### config.mk
export PLATFORM = asap7
export DESIGN_NAME = max_bus_sched
export DESIGN_NICKNAME = d
export VERILOG_FILES = /design/src/rtl/max_bus_sched.sv
export SDC_FILE = /design/constraint.sdc
export NUM_CORES = 1
export LEC_CHECK = 0
export BUFFER_PORTS_ARGS = -buffer_cell BUFx4_ASAP7_75t_R
export CELL_PAD_IN_SITES_DETAIL_PLACEMENT = 1
export CELL_PAD_IN_SITES_GLOBAL_PLACEMENT = 1
export CORE_MARGIN = 1.2
export CORE_UTILIZATION = 40
export CORNER = WC
export CTS_CLUSTER_DIAMETER = 40
export CTS_CLUSTER_SIZE = 24
export DETAILED_ROUTE_END_ITERATION = 7
export GPL_ROUTABILITY_DRIVEN = 0
export HOLD_SLACK_MARGIN = 12.0
export PLACE_DENSITY = 0.75
export SLEW_MARGIN = 25
export SYNTH_ARGS = -nofsm -noshare
export SYNTH_HDL_FRONTEND = slang
export SYNTH_SLANG_ARGS = --single-unit
export TNS_END_PERCENT = 50
### constraint.sdc
# times in ps, capacitances in fF
create_clock -name clk_cpu -period 400 [get_ports clk_cpu]
set_input_delay 80 -clock clk_cpu [delete_from_list [all_inputs] [get_ports clk_cpu]]
set_output_delay 80 -clock clk_cpu [all_outputs]
set_load 0.5 [all_outputs]
### src/rtl/max_bus_sched.sv
// Cycle scheduler for the MAX shared bus: phi half-cycles, VIC/CPU enable strobes and the BA/AEC steal handshake.
// Optional steal watchdog enabled by defining MAX_BUS_WATCHDOG_EN.
module max_bus_sched #(
  parameter int HALF      = 4,
  parameter int BA_LEAD   = 3,
  parameter int MAX_STEAL = 43
) (
  input  logic clk_cpu,
  input  logic reset,
  input  logic vic_req,
  output logic phi,
  output logic vic_en,
  output logic cpu_en,
  output logic ba,
  output logic aec,
  output logic ram_sel,
  output logic steal_err
);

  localparam int HC_W = (HALF > 1) ? $clog2(HALF) : 1;
  localparam logic [HC_W-1:0] HC_LAST = HC_W'(HALF - 1);
  localparam logic [2:0] LEAD_LAST = 3'(BA_LEAD - 1);

  typedef enum logic [1:0] {
    IDLE    = 2'd0,
    BA_WAIT = 2'd1,
    VIC_OWN = 2'd2
  } state_t;

  state_t          state, state_nxt;
  logic [HC_W-1:0] hc;
  logic [2:0]      lead, lead_nxt;
  logic            hc_last;

`ifdef MAX_BUS_WATCHDOG_EN
  localparam int ST_W = $clog2(MAX_STEAL + 1);
  localparam logic [ST_W-1:0] STEAL_LAST = ST_W'(MAX_STEAL - 1);
  logic [ST_W-1:0] steal, steal_nxt;
  logic            err_q, err_nxt;
`endif

  // Strobes and bus selects decode registered state only, so they are glitch-free per clock.
  assign hc_last = (hc == HC_LAST);
  assign vic_en  = ~phi & hc_last;
  assign cpu_en  = phi & hc_last & aec;
  assign ba      = (state == IDLE);
  assign aec     = (state != VIC_OWN);
  assign ram_sel = ~phi | ~aec;

  always_ff @(posedge clk_cpu) begin
    // NOTE: sequential state uses non-blocking assignments so every register samples pre-edge values.
    if (reset) begin
      hc  <= '0;
      phi <= 1'b0;
    end else if (hc_last) begin
      hc  <= '0;
      phi <= ~phi;
    end else begin
      hc  <= hc + HC_W'(1);
    end
  end

  always_comb begin
    // NOTE: every output of this block gets a default first, so no path can infer a latch.
    state_nxt = state;
    lead_nxt  = lead;
`ifdef MAX_BUS_WATCHDOG_EN
    steal_nxt = steal;
    err_nxt   = err_q;
`endif
    unique case (state)
      IDLE: begin
        if (vic_en && vic_req) begin
          state_nxt = BA_WAIT;
          lead_nxt  = '0;
        end
      end
      BA_WAIT: begin
        if (vic_en && !vic_req) begin
          state_nxt = IDLE;
          lead_nxt  = '0;
        end else if (cpu_en) begin
          if (lead == LEAD_LAST) begin
            state_nxt = VIC_OWN;
            lead_nxt  = '0;
          end else begin
            lead_nxt  = lead + 3'd1;
          end
        end
      end
      VIC_OWN: begin
        if (vic_en) begin
          if (!vic_req) begin
            state_nxt = IDLE;
          end
`ifdef MAX_BUS_WATCHDOG_EN
          // Forced release hands the CPU at least one full cycle before BA can fall again.
          else if (steal == STEAL_LAST) begin
            state_nxt = IDLE;
            err_nxt   = 1'b1;
          end else begin
            steal_nxt = steal + ST_W'(1);
          end
`endif
        end
      end
      default: state_nxt = IDLE;
    endcase
`ifdef MAX_BUS_WATCHDOG_EN
    if (state_nxt == IDLE) steal_nxt = '0;
`endif
  end

  always_ff @(posedge clk_cpu) begin
    if (reset) begin
      state <= IDLE;
      lead  <= '0;
    end else begin
      state <= state_nxt;
      lead  <= lead_nxt;
    end
  end

`ifdef MAX_BUS_WATCHDOG_EN
  always_ff @(posedge clk_cpu) begin
    if (reset) begin
      steal <= '0;
      err_q <= 1'b0;
    end else begin
      steal <= steal_nxt;
      err_q <= err_nxt;
    end
  end

  assign steal_err = err_q;
`else
  assign steal_err = 1'b0;
`endif

endmodule

Word level (Yosys, flattened, before mapping):

Index checks and enable logic that the tools add are counted.

* register bits after elaboration: 8
* bits of input ports: 3
* output and inout port bits: 7
* logic and storage cells: 42

* add/sub/neg operators: 2
* eq/ne operators: 10
* multiplexer cells: 12
* bitwise operators: 6
* reductions and logical operators: 8

Operator list (number)
* 2-to-1 mux 2 bit: 6
* 2-to-1 mux 3 bit: 4
* inequality test 2 bit, second input constant: 3
* inequality test 3 bit, second input constant: 2
* case mux 2 bit (3 select lines): 1
* case mux 3 bit (2 select lines): 1
* AND reduction 5 bit: 1
* equality test 2 bit, second input constant: 2
* adder 3 x 1 -> 3 bit, second input constant: 1
* bitwise AND 1 bit: 3
* equality test 3 x 2 -> 1 bit, second input constant: 1
* AND reduction 3 bit: 1
* adder 2 x 1 -> 2 bit, second input constant: 1
* equality test 2 x 1 -> 1 bit, second input constant: 1
* logical AND 1 bit: 2
* logical NOT 2 bit: 1
* inequality test 2 x 1 -> 1 bit, second input constant: 1
* inverter 1 bit: 2
* nonzero test 2 bit: 1
* OR reduction 2 bit: 1
* logical NOT 1 bit: 1
* OR 1 bit: 1

Depth between registers and ports, before layout:

Gate-level depths: netlist of the first run.

* word-level depth: 6
* depth in mapped cells: 6
* mapped depth without buffers: 5

Worst setup path after synthesis of the first run:

Ideal clock, no wire load.

* path type: reg2reg
* from: register hc[0]
* to: register state[1]
* setup time: 29.2 ps
* arrival: 292.0 ps
* required time: 370.8 ps
* setup slack: 78.8 ps
* stages on the path, launching flop included: 5
* path buffers: 0
* clock period less this slack: 321.2 ps
* cell sequence: DFFHQNx1 > OR2x2 > OR5x1 > OAI21x1 > AND3x2

* cells in the longest elaborated chain, start to end: 5
* elaborated cells on any way between the ends: 13
* those cells by class: eq/ne: 5; mux: 2; bitwise: 3; reduce/logical: 3

Ends and longest elaborated chain
* start, declared: RTL line 31 `logic [HC_W-1:0] hc;`
* start signal, assigned: RTL line 59 `hc <= hc + HC_W'(1);`
* equality test 2 bit *: RTL line 43 `assign hc_last = (hc == HC_LAST);`
* bitwise AND 1 bit, on equally long branches: RTL line 45, 44
* bitwise AND 1 bit (tied with other cells): RTL line 45 `assign cpu_en = phi & hc_last & aec;`
* inequality test 3 bit (no line) (tied with other cells)
* AND reduction 5 bit (no line) or case mux 2 bit (3 select lines) (tied branches)
* end signal, assigned: RTL line 119 `state <= state_nxt;`
* end, declared: RTL line 30 `state_t state, state_nxt;`

Every way passes the cells marked *; elsewhere a longest branch is shown, timed or not.
A chain may end at the register's enable or synchronous reset.

Worst setup path after layout of the first run:

* from: register state[1]
* to: output port cpu_en

* cells in the longest elaborated chain, start to end: 2

Ends and longest elaborated chain
* inequality test 2 bit: RTL line 47 `assign aec = (state != VIC_OWN);`
* bitwise AND 1 bit: RTL line 45
* end, declared: RTL line 13 `output logic cpu_en,`

Every way passes these cells.

==> results of run 1 <==
-- stage by stage --
stage / instance area (µm²) / power (mW) / util [%]
floorplan: 6.77 / 0.0262 / -
global placement: 8.02 / 0.0274 / 52.4
detailed placement: 8.02 / 0.0274 / 52.4
global route: 8.25 / 0.0410 / 53.9
finish: 8.25 / 0.0393 / 53.9
CTS: 8.24 / 0.0395 / 53.8
-- kinds of logic after synthesis --
kind of cell	after synthesis
flops	8
simple gates	26
buf+inv	11
xor+xnor	1
compound gates	9
other cells	1
-- what timing repair did --
item / in CTS / in global routing
gates resized for setup: 0 / 1
setup endpoints to repair: 0 / 1
hold endpoints to repair: 0 / 0
-- path summary, 6_finish.rpt --
path         slack (ps)     start      end
min reg2reg          98   lead[1]  lead[1]
max                  25  state[1]   cpu_en
max reg2reg          61     hc[0]  lead[0]
min                  45     reset  lead[2]
-- cell type report --
cell class / count / area, µm² / area share (%)
clock buffer: 3 / 0.219 / 2.65
inverter: 7 / 0.379 / 4.59
multi-input combinational: 36 / 3.65 / 44.2
sequential: 8 / 2.33 / 28.3
tap: 28 / 0.816 / 9.89
tie: 1 / 0.0437 / 0.530
timing repair buffer: 8 / 0.816 / 9.89
-- routing by layer --
layer  share of wire, %  track usage [%]  vias to the layer above
M1                    -                -                      203
M2                   45             9.48                      278
M3                   44             6.62                       29
M4                  6.5             2.00                        6
M5                  4.1             2.56                        0
M6                    0                0                        0
M7                    0                0                        -
-- report_power, final --
part / switching (mW) / total [mW] / internal (mW)
registers: 0.00133 / 0.0210 / 0.0196
clock network: 0.00651 / 0.0125 / 0.00597
logic: 0.00209 / 0.00581 / 0.00364
total: 0.00993 / 0.0393 / 0.0292
-- registers in the layout (all words and copies together), names as in the netlist --
signal,count
lead,3
hc,2
state,2
phi,1
-- cells in the final DEF (no fill, tap or decap), drive strengths merged, types with 2 or more instances in the layout --
cell type	instances
OR5	3
AND4	2
AND2	5
NOR2	4
AO21	4
OA21	2
OR3	2
AND3	4
NAND2	2
OR2	2
BUF	11
INV	7
DFFHQN	8
-- critical path: stages, from the launching register on --
cell and delay (ps):
DFFHQNx1 102, INVx2 39, AO21x1 40, NOR2x1 17, BUFx4 40
==> impl_metrics.json, run 1 <==
{
  "synth_xor_area_share_pct": 2.37,
  "critPathRequiredTime_ps": 320,
  "stdcell_count": 91,
  "dp_cells": 88,
  "yosysUniqueCellTypes": 27,
  "io_pins": 10,
  "cp-end-kind": "output port",
  "grt_pass1_vias": 478,
  "synthAdderAreaFrac_pct": 0,
  "grtUsageTotal_pct": 4.15,
  "grt_remaining_overflow": 0,
  "firstDrtPassIters": 2,
  "slew_viol_final": 0,
  "wl_m2_um": 55,
  "status": "finished, final reports clean",
  "cts_tree": "built",
  "core_area_um2": 15.3,
  "fin_nets": 68,
  "n_antenna_cell": 0,
  "postSynthCellCount": 56,
  "die_h_um": 6.51,
  "dp_hpwl_um": 97,
  "drc_errors": 0,
  "drt-total-wl_um": 123,
  "post-cts-setup-buffers": 0,
  "period_share_pct": 93.8,
  "drt_iter0_drc": 16,
  "grt_pass1_wl_um": 210,
  "cts_buffers": 3,
  "worstMarginPinSlew_ps": 114,
  "htree_num_levels": 1,
  "cap_violations": 0,
  "cp.arrival_ps": 295,
  "finalWorstSetupSlack_ps": 24.6,
  "hold_path.class": "in -> reg",
  "place_ws_ps": 62.5,
  "synth_ff_type": "DFFHQNx1",
  "via_per_inst": 5.67,
  "setup_viol": 0,
  "wl_per_cell_um": 1.35,
  "syn_area_um2": 6.77,
  "ant_nets": 0,
  "cts_num_sinks": 8,
  "grt_max_degree": 10,
  "cts_buffer_depth": 2,
  "relSlewSlack_pct": 64.4,
  "rows": 14,
  "synth-seq-area-share_pct": 34.5,
  "clk_pin_slew_ps": 25,
  "synth.top_cell.area_share_pct": 34.5,
  "whs_path_depth": 2,
  "max_freq_mhz": 2660,
  "hold_violations": 0,
  "synth_compound_area_share_pct": 14.2,
  "yosys.area_share.simple_pct": 37.3,
  "p_leak_nw": 110,
  "clk_latency_ps": 56,
  "synth-seq-cells": 8,
  "vias": 516,
  "holdBufCountCts": 0,
  "dr_wl_m4_um": 8,
  "drive_above_1_share_pct": 42.9,
  "cp_max_fo": 6,
  "port-buffer-count": 8,
  "ys_warn_count": 1,
  "r2r.worst_path.cells": 5,
  "rsz0062_at_grt": "no",
  "setup_tns_ps": 0,
  "initial_utilization_pct": 44.2,
  "cts_root_buf": "BUFx2",
  "die_x_um": 6.51,
  "finClkSkew_ps": 2.67,
  "synth_top_area_cell": "DFFHQNx1",
  "synth.avg_cell_area_um2": 0.121,
  "power_density_nw_per_um2": 4760,
  "path_class": "reg -> out",
  "die_area_um2": 42.4,
  "ys_top_cells_by_area": "DFFHQNx1 34%, AND2x2 6.5%, AO21x1 5.2%, OR5x1 5.2%, AND3x1 3.9%",
  "syn-num-nets": 59,
  "ir_worst_vdd_uv": 761,
  "synth_common_cells": "8 x DFFHQNx1, 5 x AND2x2, 5 x INVx1, 4 x AO21x1",
  "nFillCells": 122,
  "min_period_ps": 375,
  "yosysMostFrequentCell": "DFFHQNx1",
  "synth_comb_area_leader": "simple AND/OR/NAND/NOR gates",
  "synthArstFlopShare_pct": 0,
  "holdWs_ps": 45.0,
  "wl_m3_um": 54,
  "area.growth.synth_to_final_pct": 22.0,
  "startpoint_type": "flop"
}
No activity file was read; power rests on OpenSTA's default activity.
==> run 2, diff against run 1 <==
--- a/config.mk
+++ b/config.mk
@@ -17,6 +17,7 @@
 export GPL_ROUTABILITY_DRIVEN = 0
 export HOLD_SLACK_MARGIN = 12.0
 export PLACE_DENSITY = 0.75
+export SETUP_SLACK_MARGIN = 50.0
 export SLEW_MARGIN = 25
 export SYNTH_ARGS = -nofsm -noshare
 export SYNTH_HDL_FRONTEND = slang
==> run 2 against run 1 <==
Against the previous run:
- final area is 8.5% higher
- wire length is 20% higher
- power is 2.6% higher
- core utilization is 4.6 points higher
- sequential cell count stayed put
- combinational power is 22% higher
- maximum frequency is 8.4% higher
- first-iteration DRC count is 19% higher
- critical path type is now reg -> reg
==> impl_metrics.json, run 2 (synthesis results as in run 1) <==
{
  "seqCellArea_um2": 2.35,
  "finClkSkew_ps": 3.05,
  "largest_reg_flops": 3,
  "via_per_inst": 5.45,
  "clk_latency_ps": 56,
  "pwr-share-comb_pct": 17.6,
  "status": "finished, final reports clean",
  "internal_power_uw": 29.9,
  "cts_buffers": 3,
  "n_antenna_cell": 0,
  "area.growth.synth_to_final_pct": 32.3,
  "fin_nets": 77,
  "setup_tns_ps": 0,
  "reg.largest.list": "lead (3), hc (2), state (2)",
  "top_register": "lead",
  "power_density_nw_per_um2": 4500,
  "min_period_ps": 346,
  "cp_max_fo": 6,
  "switching_share_pct": 25.4,
  "reg2reg_to": "lead[0]",
  "cp.arrival_ps": 385,
  "critPathRequiredTime_ps": 438,
  "p_switching_uw": 10.2,
  "wl_per_cell_um": 1.47,
  "r2r.worst_path.cells": 6,
  "grt_pass1_wl_um": 232,
  "io_pins": 10,
  "cts_tree": "built",
  "ant_nets": 0,
  "crit_start": "state[0]",
  "hold_violations": 0,
  "p_leak_nw": 126,
  "grt_pass1_vias": 526,
  "grt_max_degree": 7,
  "nFillCells": 123,
  "cts_root_buf": "BUFx2",
  "worstMarginPinSlew_ps": 83.1,
  "layout_common_cells": "11 x BUFx2, 7 x DFFHQNx1, 7 x BUFx4",
  "hold_path.class": "in -> reg",
  "seqPwrFrac_pct": 51.4,
  "grtUsageTotal_pct": 4.65,
  "htree_num_levels": 1,
  "dr_wl_m4_um": 8,
  "grt_remaining_overflow": 0,
  "drt-total-wl_um": 147,
  "port-buffer-count": 8,
  "drive_above_1_share_pct": 51.4,
  "die_area_um2": 42.4,
  "rsz0062_at_grt": "yes",
  "wl_m3_um": 69,
  "die_x_um": 6.51,
  "wl_m2_um": 63,
  "crit_path_end": "lead[0]",
  "period_share_pct": 86.6,
  "vias": 545,
  "drt_iter0_drc": 19,
  "cts_buffer_depth": 2,
  "drc_errors": 0,
  "clk_pin_slew_ps": 25,
  "pwr-share-clk_pct": 31.0,
  "dp_hpwl_um": 97,
  "core_area_um2": 15.3,
  "holdBufCountCts": 0,
  "startpoint_type": "flop",
  "relSlewSlack_pct": 74.0,
  "setup_viol": 0,
  "mostFrequentLayoutCell": "BUFx2",
  "r2r_slack_ps": 54,
  "ir_worst_vdd_uv": 987,
  "initial_utilization_pct": 44.2,
  "slew_viol_final": 0,
  "cts_num_sinks": 8,
  "r2r-start": "state[0]",
  "whs_path_depth": 2,
  "cap_violations": 0,
  "cp-end-kind": "flop",
  "final_core_util_pct": 58.5,
  "die_h_um": 6.51,
  "multi_input_area_um2": 3.65,
  "rows": 14,
  "path_class": "reg -> reg",
  "max_freq_mhz": 2890,
  "firstDrtPassIters": 2
}
-- run 2: changes by cell type in the layout (fill, tap and decap cells not counted), sizes merged --
| cell | delta |
|---|---|
| BUF | +9 |
-- run 2: through the flow --
stage | setup slack (ps) | instances | power, mW | hold slack, ps | cell area [µm²]
5_1_grt | 43.8 | 100 | 0.0419 | 40.5 | 8.95
3_3_place_gp | 61.2 | 88 | 0.0274 | 95.5 | 8.02
4_1_cts | 52.4 | 99 | 0.0403 | 44.2 | 8.85
3_5_place_dp | 62.5 | 88 | 0.0274 | 98.6 | 8.02
2_1_floorplan | 78.8 | 56 | 0.0262 | 71.3 | 6.77
6_report | 53.7 | 100 | 0.0403 | 45.2 | 8.95
-- run 2: worst max-delay path: stages, from the launching register on --
cell	delay [ps]
DFFHQNx1	108
BUFx3	46
INVx2	14
AO21x1	24
AND4x2	59
AND3x1	44
OA21x2	32
-- run 2: power by group through the flow --
stage,clock (mW),sequential [mW],combinational [mW]
detailed placement,0,0.0216,0.00583
global route,0.0137,0.0207,0.00750
CTS,0.0127,0.0207,0.00703
finish,0.0125,0.0207,0.00710
global placement,0,0.0216,0.00580
floorplan,0,0.0210,0.00524
-- run 2: area by class of cell --
type                       count  area share [%]
multi-input combinational     36            40.7
sequential                     8            26.2
tie                            1           0.489
inverter                       7            4.23
timing repair buffer          17            16.8
clock buffer                   3            2.44
tap                           28            9.12
-- run 2: timing repair --
action	4_1_cts	5_1_grt
pin swaps	0	1
gates resized for setup	2	2
setup buffers	8	1
setup endpoints to repair	4	3
-- run 2: layer usage --
metal  vias to the layer above  GRT usage (%)  part of all wire (%)
M7                           -              0                     0
M6                           0              0                     0
M5                           0           2.56                   3.4
M4                           8           2.00                   5.4
M3                          31           8.44                    47
M2                         285           9.90                    43
M1                         221              -                     -
-- run 2: worst min path at each step --
stage,start,endpoint
2_1_floorplan,reset,lead[2]
3_3_place_gp,lead[1],lead[1]
3_5_place_dp,lead[1],lead[1]
4_1_cts,reset,lead[2]
5_1_grt,reset,lead[2]
6_report,reset,lead[2]
==> run 3, diff against run 2 <==
==> constraint.sdc (replaced) <==
# times in ps, capacitances in fF
create_clock -name clk_cpu -period 400 [get_ports clk_cpu]
set_input_delay 40 -clock clk_cpu [delete_from_list [all_inputs] [get_ports clk_cpu]]
set_output_delay 40 -clock clk_cpu [all_outputs]
set_load 0.5 [all_outputs]
==> run 3 against run 2 <==
Against the previous run:
- core utilization fell by 3.6 points
- critical path type is now reg -> out
- sequential cell count did not move
- die area did not move
- via count fell by 5.9%
- sequential power barely moved
- largest power group unchanged
- clock skew rose by 0.45 ps
- combinational power fell by 12%
- wire length fell by 13%
- count of clock-buffer cells in the layout did not move
==> impl_metrics.json, run 3 (synthesis results as in run 1) <==
{
  "pwr-share-comb_pct": 15.8,
  "via_per_inst": 5.52,
  "cts_buffers": 3,
  "grt_remaining_overflow": 0,
  "nFillCells": 113,
  "cap_violations": 0,
  "cp.arrival_ps": 298,
  "die_h_um": 6.51,
  "ir_worst_vdd_uv": 1060,
  "internal_power_uw": 29.4,
  "critPathRequiredTime_ps": 360,
  "p_switching_uw": 9.96,
  "period_share_pct": 84.5,
  "drt_iter0_drc": 7,
  "pwr-share-clk_pct": 31.4,
  "status": "finished, final reports clean",
  "firstDrtPassIters": 2,
  "p_leak_nw": 112,
  "hold_end": "lead[2]",
  "cts_tree": "built",
  "largest_reg_flops": 3,
  "max_freq_mhz": 2960,
  "die_area_um2": 42.4,
  "ant_nets": 0,
  "cp_max_fo": 6,
  "io_pins": 10,
  "dr_wl_m4_um": 8,
  "seqPwrFrac_pct": 52.8,
  "r2r_slack_ps": 64,
  "grtUsageTotal_pct": 4.41,
  "port-buffer-count": 8,
  "r2r.worst_path.cells": 5,
  "grt_pass1_wl_um": 220,
  "p_total_uw": 39.5,
  "grt_pass1_vias": 505,
  "worstMarginPinSlew_ps": 114,
  "min_period_ps": 338,
  "drt-total-wl_um": 128,
  "path_class": "reg -> out",
  "cts_num_sinks": 8,
  "relSlewSlack_pct": 64.3,
  "rows": 14,
  "die_x_um": 6.51,
  "power_density_nw_per_um2": 4700,
  "htree_num_levels": 1,
  "clk_pin_slew_ps": 23,
  "vias": 513,
  "hold_violations": 0,
  "initial_utilization_pct": 44.2,
  "wl_m2_um": 58,
  "cts_root_buf": "BUFx2",
  "reg.largest.list": "lead (3), hc (2), state (2)",
  "final_core_util_pct": 54.9,
  "switching_share_pct": 25.2,
  "holdWs_ps": 28.3,
  "area.growth.synth_to_final_pct": 24.1,
  "cts_buffer_depth": 2,
  "whs_path_depth": 3,
  "r2r-start": "hc[0]",
  "drive_above_1_share_pct": 44.6,
  "setup_viol": 0,
  "fin_nets": 70,
  "top_register": "lead",
  "n_antenna_cell": 0,
  "min_from": "reset",
  "cp-end-kind": "output port",
  "reg2reg_to": "lead[0]",
  "wl_m3_um": 51,
  "grt_max_degree": 9,
  "setup_tns_ps": 0,
  "wl_per_cell_um": 1.38,
  "hold_path.class": "in -> reg",
  "finClkSkew_ps": 3.49,
  "layout_common_cells": "8 x DFFHQNx1, 8 x BUFx4, 5 x AND2x2, 5 x BUFx2",
  "dp_hpwl_um": 97,
  "core_area_um2": 15.3,
  "rsz0062_at_grt": "no",
  "clk_latency_ps": 56,
  "drc_errors": 0,
  "post-cts-setup-buffers": 0,
  "slew_viol_final": 0,
  "startpoint_type": "flop"
}
==> run 3: repair_timing <==
| item | in CTS | in global routing |
|---|---|---|
| endpoints found under the setup margin | 1 | 0 |
| hold buffers | 1 | 0 |
| endpoints found under the hold margin | 2 | 0 |
| gates resized for setup | 1 | 0 |
==> run 3: power by group through the flow <==
stage          sequential, mW  clock [mW]  combinational [mW]
6_report               0.0209      0.0124             0.00622
5_1_grt                0.0210      0.0135             0.00655
4_1_cts                0.0209      0.0127             0.00622
3_5_place_dp           0.0215           0             0.00607
3_3_place_gp           0.0214           0             0.00612
2_1_floorplan          0.0210           0             0.00524
==> run 3: area by class of cell <==
cell class              count  area (µm²)  area share [%]
multi-input cells          36        3.65            43.4
flip-flops and latches      8        2.33            27.8
repair buffers             10       0.962            11.5
well taps                  28       0.816            9.72
inverters                   7       0.379            4.51
clock buffers               3       0.219            2.60
tie cells                   1      0.0437           0.521
==> run 3: how the worst max path moves through the flow <==
stage / start / depth (start not counted) / to
after floorplan: hc[0] / 4 / state[1]
final: state[1] / 4 / cpu_en
after global placement: hc[0] / 4 / state[1]
after CTS: state[1] / 4 / cpu_en
after detailed placement: hc[0] / 5 / lead[0]
after global routing: hc[0] / 5 / lead[0]
==> run 3: through the flow <==
stage               cells  cell area (µm²)  setup WS, ps
finish                 93             8.40          61.8
global route           93             8.40          51.0
CTS                    93             8.40          63.3
detailed placement     89             8.09          63.3
global placement       89             8.09          68.0
floorplan              56             6.77          78.8
==> run 3: per-layer routing <==
metal	share of wire (%)	vias to the layer above	GRT usage, %
M6	0	0	0
M4	6.3	8	1.50
M1	-	207	-
M3	40	30	6.46
M2	45	268	10.2
M5	7.0	0	4.00
M7	0	-	0
==> run 3: worst max-delay path, stage by stage, from the launching register on <==
cell and delay (ps):
DFFHQNx1 104, INVx2 40, AO21x1 41, NOR2x1 17, BUFx4 40
